<file path="config.mk">
export PLATFORM = ihp-sg13g2
export DESIGN_NAME = debounce_pulse_gen_flat
export DESIGN_NICKNAME = d
export VERILOG_FILES = /design/src/rtl/debounce_pkg.sv /design/src/rtl/debounce_pulse_gen_if.sv /design/src/rtl/sync_2ff.sv /design/src/rtl/debounce_pulse_gen.sv /design/src/flat_wrapper.sv
export SDC_FILE = /design/constraint.sdc
export NUM_CORES = 1
export LEC_CHECK = 0
export ABC_AREA = 1
export BUFFER_PORTS_ARGS = -buffer_cell sg13g2_buf_2
export CORE_AREA = 18 18 81 84
export CTS_CLUSTER_DIAMETER = 100
export DETAILED_ROUTE_END_ITERATION = 7
export DIE_AREA = 0 0 99 102
export GPL_TIMING_DRIVEN = 0
export PLACE_DENSITY_LB_ADDON = 0.3
export SLEW_MARGIN = 20
export SYNTH_ARGS = -nofsm -noshare
export SYNTH_HDL_FRONTEND = slang
export SYNTH_SLANG_ARGS = --single-unit
</file>
<file path="constraint.sdc">
create_clock -name clk -period 0.99 [get_ports clk]
set_input_delay 0.099 -clock clk [delete_from_list [all_inputs] [get_ports clk]]
set_output_delay 0.099 -clock clk [all_outputs]
set_load 0.1 [all_outputs]
</file>
<file path="src/rtl/debounce_pkg.sv">
// Shared types for the button debounce / press pulse generator.
// State encoding and press counter width.
package debounce_pkg;

  localparam int PRESS_W = 5;

  typedef enum logic [1:0] {
    IDLE    = 2'd0,
    ARM_HI  = 2'd1,
    PRESSED = 2'd2,
    ARM_LO  = 2'd3
  } db_state_t;

endpackage

</file>
<file path="src/rtl/debounce_pulse_gen_if.sv">
// Button-side and counter-side signals of the debounce block.
// master drives the raw button, slave is the debounce block.
interface debounce_pulse_gen_if;
  import debounce_pkg::*;

  logic               btn;
  logic               pulse;
  logic               level;
  logic [PRESS_W-1:0] presses;

  modport master (
    output btn,
    input  pulse,
    input  level,
    input  presses
  );

  modport slave (
    input  btn,
    output pulse,
    output level,
    output presses
  );

endinterface

</file>
<file path="src/rtl/sync_2ff.sv">
// Two-flop synchronizer for an asynchronous single-bit input.
// Synchronous active-high reset clears both stages.
module sync_2ff (
  input  logic clk,
  input  logic reset,
  input  logic d,
  output logic q
);

  logic s1;

  always_ff @(posedge clk) begin
    if (reset) begin
      s1 <= 1'b0;
      q  <= 1'b0;
    end else begin
      s1 <= d;
      q  <= s1;
    end
  end

endmodule

</file>
<file path="src/rtl/debounce_pulse_gen.sv">
// Debounces a raw push-button and emits one pulse per accepted press.
// Also keeps a wrapping count of accepted presses.
module debounce_pulse_gen
  import debounce_pkg::*;
#(
  parameter int STABLE_CYCLES = 4
) (
  input logic                 clk,
  input logic                 reset,
  debounce_pulse_gen_if.slave bus
);

  localparam logic [7:0] STABLE = 8'(STABLE_CYCLES);

  db_state_t          state;
  db_state_t          state_n;
  logic [7:0]         cnt;
  logic [7:0]         cnt_n;
  logic [7:0]         cnt_inc;
  logic               s2;
  logic               hit;
  logic               rise;
  logic               pulse;
  logic               level;
  logic [PRESS_W-1:0] presses;

  sync_2ff u_sync (
    .clk   (clk),
    .reset (reset),
    .d     (bus.btn),
    .q     (s2)
  );

  assign cnt_inc = cnt + 8'd1;
  assign hit     = (cnt_inc >= STABLE);

  always_comb begin
    state_n = state;
    cnt_n   = cnt;
    unique case (state)
      IDLE: begin
        if (s2) begin
          if (STABLE == 8'd1) begin
            state_n = PRESSED;
            cnt_n   = 8'd0;
          end else begin
            state_n = ARM_HI;
            cnt_n   = 8'd1;
          end
        end
      end
      ARM_HI: begin
        if (!s2) begin
          state_n = IDLE;
          cnt_n   = 8'd0;
        end else if (hit) begin
          state_n = PRESSED;
          cnt_n   = 8'd0;
        end else begin
          cnt_n   = cnt_inc;
        end
      end
      PRESSED: begin
        if (!s2) begin
          if (STABLE == 8'd1) begin
            state_n = IDLE;
            cnt_n   = 8'd0;
          end else begin
            state_n = ARM_LO;
            cnt_n   = 8'd1;
          end
        end
      end
      ARM_LO: begin
        if (s2) begin
          state_n = PRESSED;
          cnt_n   = 8'd0;
        end else if (hit) begin
          state_n = IDLE;
          cnt_n   = 8'd0;
        end else begin
          cnt_n   = cnt_inc;
        end
      end
    endcase
  end

  // Only a press pulses; falling back into PRESSED from ARM_LO is release bounce.
  assign rise = (state_n == PRESSED)
             && ((state == IDLE) || (state == ARM_HI));

  always_ff @(posedge clk) begin
    if (reset) begin
      state   <= IDLE;
      cnt     <= 8'd0;
      pulse   <= 1'b0;
      level   <= 1'b0;
      presses <= '0;
    end else begin
      state <= state_n;
      cnt   <= cnt_n;
      pulse <= rise;
      level <= (state_n == PRESSED) || (state_n == ARM_LO);
      if (rise) presses <= presses + 1'b1;
    end
  end

  assign bus.pulse   = pulse;
  assign bus.level   = level;
  assign bus.presses = presses;

endmodule

</file>
<file path="src/flat_wrapper.sv">
// flat-port wrapper written by rule: the top's interface ports become plain ports
module debounce_pulse_gen_flat import debounce_pkg::*;
#(
  parameter int STABLE_CYCLES = 4
)
  (clk, reset, bus_btn, bus_pulse, bus_level, bus_presses);
  debounce_pulse_gen_if bus_i ();
  input logic clk;
  input logic reset;
  input wire logic [$bits(bus_i.btn)-1:0] bus_btn;
  output wire logic [$bits(bus_i.pulse)-1:0] bus_pulse;
  output wire logic [$bits(bus_i.level)-1:0] bus_level;
  output wire logic [$bits(bus_i.presses)-1:0] bus_presses;
  assign bus_i.btn = bus_btn;
  assign bus_pulse = bus_i.pulse;
  assign bus_level = bus_i.level;
  assign bus_presses = bus_i.presses;
  debounce_pulse_gen #(.STABLE_CYCLES(STABLE_CYCLES)) u_core (.clk(clk), .reset(reset), .bus(bus_i));
endmodule
</file>
==> impl_metrics.py, run 1 <==
metrics = {
    "status": {
        "status": "complete, no violations",
    },
    "logic_synthesis": {
        "netlist_area_sq_um": 974,
        "synth.distinct_cells": 17,
        "synthCells": 58,
        "synth-xor-area-share_pct": 1.49,
        "ys_ff_latch": 12,
        "netlist.area_leader.share_pct": 60.3,
        "yosys_warnings": 1,
        "avgSynthCellArea_sq_um": 16.8,
        "synth_common_cells": "12 x dfrbpq_1, 9 x nand2_1, 7 x nor2_1",
        "synth_comb_area_leader": "simple AND/OR/NAND/NOR gates",
        "synth_seq_area_share_pct": 60.3,
        "yosys.cell_count.top_type": "dfrbpq_1",
        "synthMuxAreaShare_pct": 0,
        "synth-simple-area-share_pct": 27.7,
        "synth_area_leaders": "dfrbpq_1 60%, nand2_1 6.7%, nor2_1 5.2%",
        "yosys.area.top_type": "dfrbpq_1",
        "synth_compound_area_share_pct": 5.59,
        "synthFlopType": "dfrbpq_1",
    },
    "grt": {
        "grt_pass1_vias": 371,
        "grtUsageTotal_pct": 2.04,
        "grt-ovfl-total": 0,
        "grt_max_degree": 8,
        "antenna_found_initial": 0,
        "grt_first_pass_wirelength_um": 2120,
    },
    "timing": {
        "drv_fanout": 0,
        "setup-violations-final": 0,
        "tns_ns": 0,
        "rsz0062_at_grt": "false",
        "tightest_slew_ns": 0.215,
        "maxSlewHeadroom_pct": 91.4,
        "fmax_ghz": 1.14,
        "hold_viol": 0,
        "min_period_over_period_pct": 88.8,
        "period_needed_ns": 0.879,
        "drv_slew": 0,
        "worst_slack_ns": 0.111,
        "worst_clock_skew_ns": 0.00403,
    },
    "critical_path": {
        "crit_required_ns": 1.04,
        "arrival_ns": 0.93,
        "worstPathCellList": "nand3_1 -> nor2_2 -> nand2_2 -> nand2b_2 -> nor2b_2",
        "r2r-end": "u_core.bus.presses[4]",
        "endpoint_kind": "register",
        "critical_path_class": "register to register",
        "r2r_slack_ns": 0.11,
        "startpoint_type": "register",
        "cp_max_fo": 6,
        "cpPeakStageDelay_ns": 0.22,
        "reg2reg_from": "u_core.state[0]",
        "crit_slowest_cell": "dfrbpq_1",
        "reg2reg_depth": 5,
    },
    "clock_network": {
        "cts_tree": "done",
        "cts.path.max_buffers": 2,
        "numCtsBuffers": 3,
        "cts_root_buf": "buf_2",
        "clock-sinks": 12,
        "cts.htree.levels": 1,
        "path_clk_slew_ns": 0.07,
        "clock_latency_ns": 0.17,
    },
    "drt": {
        "ant_nets": 0,
        "drc": 0,
        "wl_um": 1290,
        "dr_total_vias": 368,
        "viasPerCell": 4.43,
        "drtIter0Drc": 13,
        "firstDrtPassIters": 2,
        "avgRoutedWirePerCell_um": 15.6,
    },
    "hold_path": {
        "holdPathEnd": "u_core.u_sync.s1",
        "hold_path_depth": 2,
        "worstHoldStart": "bus_btn",
        "hold_class": "primary input to register",
    },
    "floorplanning": {
        "die_w_um": 99,
        "io_pins": 10,
        "tap_cells": 0,
        "initial_core_util_pct": 24.3,
        "fp-row-count": 17,
        "dieArea_sq_um": 10100,
        "dieHeight_um": 102,
        "core_area_sq_um": 4010,
    },
    "placement": {
        "place_ws_ns": 0.0915,
        "gp_congestion": 0.451,
        "port-buffer-count": 9,
    },
    "run": {
        "cap_violations": 0,
    },
    "final_layout": {
        "area_growth_pct": 21.8,
        "nets": 87,
        "drive_above_1_share_pct": 28.9,
        "antenna_cells": 0,
    },
    "power": {
        "p_per_area_nw_per_um2": 720,
        "ir_drop_mv": 1.84,
        "p_leak_nw": 179,
    },
}
==> timing repair <==
item,CTS,global route
endpoints found under the setup margin,0,4
setup buffers,0,1
resized for setup,0,0
hold buffers,0,0
==> power by group <==
group | switching (mW) | internal (mW) | total (mW)
clock network | 0.0996 | 0.0719 | 0.172
logic | 0.0146 | 0.00779 | 0.0224
registers | 0.00241 | 0.658 | 0.660
total | 0.117 | 0.737 | 0.854
==> cell usage in the layout, fill, tap and decap left out <==
cell and n:
a21oi_1 4, buf_1 2, buf_2 12, dfrbpq_1 7, dfrbpq_2 5, inv_1 6
inv_2 1, nand2_1 9, nand2_2 1, nand2b_1 2, nand2b_2 1, nand3_1 2
nor2_1 7, nor2_2 2, nor2b_1 2, nor2b_2 2, nor3_1 3, o21ai_1 2
tiehi 12, xnor2_1 1
==> critical path: cells and delay by family, from the launching register on <==
family	cells	cell delay, ns
flops	1	0.22
simple gates	5	0.53
==> cell type report <==
class	count	area [sq um]
multi-input combinational	38	339
timing repair buffer	10	88.9
tie	12	87.1
fill	278	2820
clock buffer	4	34.5
sequential	12	597
inverter	7	39.9
==> sequential cells by signal (all words and copies together), names as in the netlist <==
signal and count:
u_core.u_sync.q 1, u_core.u_sync.s1 1, u_core.cnt 2, u_core.bus.presses 5
u_core.state 2, u_core.bus.pulse 1
==> logic make-up (layout without fill, tap and decap cells) <==
family / count (synthesis) / count (layout)
simple gates: 31 / 31
flops: 12 / 12
buf+inv: 7 / 21
other cells: 1 / 12
xor+xnor: 1 / 1
compound gates: 6 / 6
==> worst max path at each step <==
| stage | startpoint | to | cells past startpoint |
|---|---|---|---|
| floorplan | u_core.bus.presses[0] | u_core.bus.presses[4] | 5 |
| global placement | u_core.state[0] | u_core.bus.presses[4] | 5 |
| detailed placement | u_core.state[0] | u_core.bus.presses[4] | 5 |
| CTS | u_core.state[0] | u_core.bus.presses[4] | 5 |
| global route | u_core.state[0] | u_core.bus.presses[4] | 5 |
| finish | u_core.state[0] | u_core.bus.presses[4] | 5 |
==> per-stage QoR <==
stage          util, %  instance area (sq um)  std cells  power (mW)  hold slack [ns]
2_1_floorplan        -                   1060         69       0.688            0.152
3_3_place_gp      28.6                   1140         78       0.695            0.249
3_5_place_dp      28.6                   1140         78       0.695            0.253
4_1_cts           29.4                   1180         82       0.862           0.0641
5_1_grt           29.6                   1190         83       0.881           0.0593
6_report          29.6                   1190         83       0.854           0.0699
==> layer usage <==
metal / GRT usage [%] / vias up / wire (um)
Metal5: 0 / - / 0
Metal4: 0 / 0 / 13
Metal3: 2.64 / 2 / 481
Metal2: 5.88 / 139 / 797
Metal1: - / 227 / -
No activity file was read; power rests on OpenSTA's default activity.
==> inputs of run 2 (changes only) <==
ABC_AREA = default   (was 1)
CTS_BUF_LIST = sg13g2_buf_16   (was default)
CTS_CLUSTER_SIZE = 5   (was default)
==> run 2 against run 1 <==
Combinational power decreased by 3%. Worst setup slack better by 0.016 ns. Critical path depth unchanged. First-iteration DRC count rose to 3.1 times the previous value. Critical path type unchanged. Count of clock-buffer cells in the layout fell by 1. Sequential power is 2% higher. Clock power grew to 3.4 times the previous value. Clock skew down 0.0035 ns.
==> impl_metrics.py, run 2 <==
metrics = {
    "status": {
        "status": "complete, no violations",
    },
    "clock_network": {
        "hold_buffers": 0,
        "clock-sinks": 12,
        "clock_latency_ns": 0.12,
        "cts_tree": "done",
        "cts.path.max_buffers": 2,
        "cts.htree.levels": 1,
        "path_clk_slew_ns": 0.02,
        "cts_root_buf": "buf_16",
        "numCtsBuffers": 3,
    },
    "logic_synthesis": {
        "synthFlopType": "dfrbpq_1",
        "synth_common_cells": "12 x dfrbpq_1, 7 x nor2_1, 5 x nand2_1, 5 x xnor2_1",
        "yosys.cell_count.top_type": "dfrbpq_1",
        "ys_ff_latch": 12,
        "netlist.area_leader.share_pct": 59.0,
        "synth_seq_area_share_pct": 59.0,
        "netlist_area_sq_um": 996,
        "yosys.area.top_type": "dfrbpq_1",
        "avgSynthCellArea_sq_um": 19.2,
        "synthCells": 52,
        "yosys_warnings": 1,
        "synth.distinct_cells": 18,
        "synth_area_leaders": "dfrbpq_1 59%, xnor2_1 7.3%, nor2_1 5.1%",
    },
    "drt": {
        "dr_wl_metal3_um": 631,
        "firstDrtPassIters": 4,
        "drt-metal2-wl_um": 757,
        "dr_total_vias": 385,
        "viasPerCell": 4.94,
        "drtIter0Drc": 40,
        "drc": 0,
        "avgRoutedWirePerCell_um": 17.9,
        "metal4_length_um": 8,
        "ant_nets": 0,
        "top_layer_used": "Metal4",
        "wl_um": 1400,
    },
    "floorplanning": {
        "dieHeight_um": 102,
        "core_area_sq_um": 4010,
        "dieArea_sq_um": 10100,
        "tap_cells": 0,
        "io_pins": 10,
        "die_w_um": 99,
        "initial_core_util_pct": 24.8,
        "fp-row-count": 17,
    },
    "final_layout": {
        "area_growth_pct": 33.9,
        "fill_cells": 262,
        "drive_above_1_share_pct": 25.6,
        "antenna_cells": 0,
        "final_common_cell": "tiehi",
        "layout_common_cells": "12 x tiehi, 9 x buf_2, 8 x dfrbpq_1",
        "largest_reg_flops": 5,
        "top_regs": "u_core.bus.presses x5, u_core.cnt x2, u_core.state x2",
        "top_register": "u_core.bus.presses",
        "nets": 82,
    },
    "grt": {
        "grt_max_degree": 9,
        "grt_first_pass_wirelength_um": 2440,
        "grt-ovfl-total": 0,
        "grt_pass1_vias": 417,
        "grtUsageTotal_pct": 2.27,
        "antenna_found_initial": 0,
    },
    "timing": {
        "drv_slew": 0,
        "setup-violations-final": 0,
        "fmax_ghz": 1.16,
        "worst_clock_skew_ns": 0.000543,
        "drv_fanout": 0,
        "maxSlewHeadroom_pct": 91.5,
        "tightest_slew_ns": 0.214,
        "rsz0062_at_grt": "false",
        "min_period_over_period_pct": 87.2,
        "period_needed_ns": 0.863,
        "hold_viol": 0,
        "hold_ws_ns": 0.115,
        "tns_ns": 0,
    },
    "placement": {
        "hpwl_um": 1060,
        "gp_congestion": 0.470,
        "port-buffer-count": 9,
    },
    "hold_path": {
        "hold_class": "primary input to register",
    },
    "power": {
        "p_leak_nw": 174,
        "power_mw": 1.28,
        "p_per_area_nw_per_um2": 958,
        "ir_drop_mv": 2.92,
    },
    "critical_path": {
        "crit_required_ns": 0.99,
        "crit_slowest_cell": "dfrbpq_1",
        "critical_path_class": "register to register",
        "endpoint_kind": "register",
        "cp_max_fo": 6,
        "startpoint_type": "register",
        "worstPathCellList": "nand3_1 -> buf_4 -> nor4_2 -> xnor2_1 -> nor2_1",
        "cpPeakStageDelay_ns": 0.21,
        "arrival_ns": 0.86,
    },
    "run": {
        "cap_violations": 0,
    },
}
## run 2: changes by cell type in the layout (fill, tap and decap cells not counted), sizes merged, moves of 2 or more
cell,before,now
nand2,10,5
inv,7,3
xnor2,1,5
xor2,0,3
a21oi,4,2
nand2b,3,1
nor2,9,7
nor2b,4,2
nor4,0,2
## run 2: cell type report
class | instances | area [sq um] | area share, %
Buffer | 1 | 7.26 | 0.544
Clock buffer | 3 | 136 | 10.2
Clock inverter | 1 | 5.44 | 0.408
Inverter | 2 | 10.9 | 0.816
Multi-Input combinational cell | 36 | 388 | 29.1
Sequential cell | 12 | 595 | 44.6
Tie cell | 12 | 87.1 | 6.53
Timing Repair Buffer | 11 | 103 | 7.76
## run 2: power breakdown
group / switching (mW) / internal [mW] / total [mW]
Sequential: 0.00404 / 0.666 / 0.670
Clock: 0.142 / 0.444 / 0.586
Combinational: 0.0136 / 0.00820 / 0.0218
## run 2: through the flow
step	cells	instance area [sq um]	utilization, %	worst slack (ns)
global route	78	1330	33.3	0.0232
detailed placement	73	1170	29.2	0.0180
global placement	72	1160	29.0	0.0120
finish	78	1330	33.3	0.127
floorplan	63	1080	-	0.0127
CTS	77	1310	32.8	0.00592
## run 2: worst paths after layout
check,startpoint,to,slack [ns],depth (start not counted)
worst max-delay path,u_core.state[0],u_core.bus.presses[4],0.13,5
worst min-delay path,reset,u_core.state[0],0.12,2
worst max register to register,u_core.state[0],u_core.bus.presses[4],0.13,5
worst min register to register,u_core.u_sync.s1,u_core.u_sync.q,0.26,1
## run 2: logic make-up after synthesis
logic type             count (synthesis)  synth area share [%]
AO/OA/AOI/OAI                          3                  2.73
XOR/XNOR                               8                  11.7
buffers and inverters                  3                  1.82
flip-flops                            12                  59.0
other                                  1                 0.729
AND/OR/NAND/NOR                       25                  24.0
## run 2: metal layers
metal | up-vias | track usage [%]
Metal1 | 221 | -
Metal2 | 162 | 5.22
Metal3 | 2 | 3.98
Metal4 | 0 | 0
Metal5 | - | 0
## run 2: critical path, delay by kind of cell, from the launching register on
kind,cells,cell delay [ns]
and+or+nand+nor,3,0.30
buffers and inverters,1,0.11
DFF,1,0.21
xor gates and xnor gates,1,0.12
## run 2: timing repair
item,4_1_cts,5_1_grt
endpoints found under the setup margin,0,3
setup buffers,0,1
hold endpoints to repair,0,0
resized for setup,0,1
==> inputs of run 3 (changes only) <==
CORE_AREA = 17 17 80 83   (was 18 18 81 84)
DIE_AREA = 0 0 97 100   (was 0 0 99 102)
==> run 3 against run 2 <==
Sequential cell count unchanged. Critical path type unchanged. Utilization rose by 2.1 points. Final cell count is 1.3% higher. Largest cell class unchanged. Maximum frequency down 3.2%.
==> impl_metrics.py, run 3 (same netlist as run 2, synthesis figures left out) <==
metrics = {
    "status": {
        "status": "complete, no violations",
    },
    "floorplanning": {
        "fp-row-count": 16,
        "dieHeight_um": 100,
        "initial_core_util_pct": 26.4,
        "die_w_um": 97,
        "dieArea_sq_um": 9700,
        "tap_cells": 0,
        "core_area_sq_um": 3770,
        "io_pins": 10,
    },
    "critical_path": {
        "r2r_slack_ns": 0.1,
        "r2r-end": "u_core.bus.presses[4]",
        "arrival_ns": 0.89,
        "reg2reg_from": "u_core.u_sync.q",
        "crit_slowest_cell": "dfrbpq_1",
        "startpoint_type": "register",
        "critical_path_class": "register to register",
        "crit_required_ns": 0.99,
        "cp_max_fo": 5,
        "endpoint_kind": "register",
        "reg2reg_depth": 4,
        "cpPeakStageDelay_ns": 0.22,
        "worstPathCellList": "nand2b_1 -> nor4_2 -> xnor2_1 -> nor2_1",
    },
    "grt": {
        "grtUsageTotal_pct": 2.57,
        "grt_first_pass_wirelength_um": 2540,
        "grt_pass1_vias": 432,
        "antenna_found_initial": 0,
        "grt-ovfl-total": 0,
        "grt_max_degree": 9,
    },
    "final_layout": {
        "top_register": "u_core.bus.presses",
        "antenna_cells": 0,
        "seq_area_sq_um": 595,
        "nets": 83,
        "largest_reg_flops": 5,
        "multiInputGateArea_sq_um": 383,
        "top_regs": "u_core.bus.presses x5, u_core.cnt x2, u_core.state x2",
        "final_common_cell": "tiehi",
        "area_growth_pct": 34.1,
        "layout_common_cells": "12 x tiehi, 9 x buf_2, 8 x dfrbpq_1",
        "drive_above_1_share_pct": 24.1,
        "fill_cells": 263,
    },
    "timing": {
        "period_needed_ns": 0.892,
        "tns_ns": 0,
        "setup-violations-final": 0,
        "drv_slew": 0,
        "min_period_over_period_pct": 90.1,
        "drv_fanout": 0,
        "hold_viol": 0,
        "fmax_ghz": 1.12,
        "maxSlewHeadroom_pct": 91.3,
        "tightest_slew_ns": 0.217,
        "worst_clock_skew_ns": 0.00140,
        "rsz0062_at_grt": "false",
    },
    "run": {
        "cap_violations": 0,
    },
    "hold_path": {
        "worstHoldStart": "reset",
        "hold_path_depth": 2,
        "holdPathEnd": "u_core.state[0]",
        "hold_class": "primary input to register",
    },
    "clock_network": {
        "cts.path.max_buffers": 2,
        "cts_root_buf": "buf_16",
        "cts_tree": "done",
        "hold_buffers": 0,
        "numCtsBuffers": 3,
        "path_clk_slew_ns": 0.02,
        "cts.htree.levels": 1,
        "clock-sinks": 12,
        "clock_latency_ns": 0.12,
    },
    "drt": {
        "avgRoutedWirePerCell_um": 19.0,
        "dr_total_vias": 379,
        "drtIter0Drc": 16,
        "wl_um": 1500,
        "firstDrtPassIters": 3,
        "drc": 0,
        "ant_nets": 0,
        "viasPerCell": 4.80,
    },
    "power": {
        "p_leak_nw": 155,
        "power_mw": 1.27,
        "ir_drop_mv": 6.71,
        "p_per_area_nw_per_um2": 953,
    },
    "placement": {
        "hpwl_um": 1100,
        "gp_congestion": 0.458,
        "port-buffer-count": 9,
    },
}
-- run 3: cell types whose count changed in the layout (fill, tap and decap cells not counted), sizes merged --
cell	before	now
buf	15	16
-- run 3: per-stage QoR --
| stage | worst slack (ns) | hold WS [ns] | utilization (%) | instances | instance area [sq um] |
|---|---|---|---|---|---|
| after floorplan | 0.0127 | 0.158 | - | 63 | 1080 |
| after global placement | 0.00905 | 0.242 | 30.9 | 72 | 1160 |
| after detailed placement | 0.0155 | 0.242 | 31.1 | 73 | 1170 |
| after CTS | 0.000747 | 0.117 | 34.8 | 77 | 1310 |
| after global routing | 0.00522 | 0.124 | 35.4 | 79 | 1340 |
| final | 0.0977 | 0.120 | 35.4 | 79 | 1340 |
-- run 3: worst max-delay path by stage --
| stage | startpoint | depth (start not counted) | slack [ns] | end |
|---|---|---|---|---|
| after floorplan | u_core.bus.presses[3] | 4 | 0.01 | u_core.bus.presses[4] |
| after global placement | u_core.cnt[0] | 4 | 0.009 | u_core.bus.presses[4] |
| after detailed placement | u_core.cnt[0] | 4 | 0.02 | u_core.bus.presses[4] |
| after CTS | u_core.cnt[0] | 4 | 0.0007 | u_core.bus.presses[4] |
| after global routing | u_core.cnt[1] | 4 | 0.005 | u_core.bus.presses[1] |
| final | u_core.u_sync.q | 4 | 0.1 | u_core.bus.presses[4] |
-- run 3: what timing repair did --
action,in CTS,in global routing
resized for setup,0,0
setup buffers,0,2
endpoints found under the setup margin,0,4
-- run 3: area by class of cell --
class,instances,area share (%)
inverters,2,0.815
repair buffers,12,8.29
clock inverters,1,0.408
plain buffers,1,0.543
tie cells,12,6.52
clock buffers,3,10.2
multi-input cells,36,28.7
flip-flops and latches,12,44.6
-- run 3: metal layers --
metal | track usage (%) | vias to the layer above | wire (um)
Metal1 | - | 225 | -
Metal2 | 5.86 | 154 | 827
Metal3 | 4.60 | 0 | 671
Metal4 | 0 | 0 | 0
Metal5 | 0 | - | 0
-- run 3: critical path, delay by kind of cell (launching register included) --
kind / cells / cell delay, ns
simple gates: 3 / 0.43
xor+xnor: 1 / 0.12
flops: 1 / 0.22
-- run 3: power breakdown --
part | switching (mW) | internal, mW
sequential | 0.00410 | 0.666
combinational | 0.0140 | 0.00815
clock | 0.137 | 0.444
total | 0.155 | 1.12
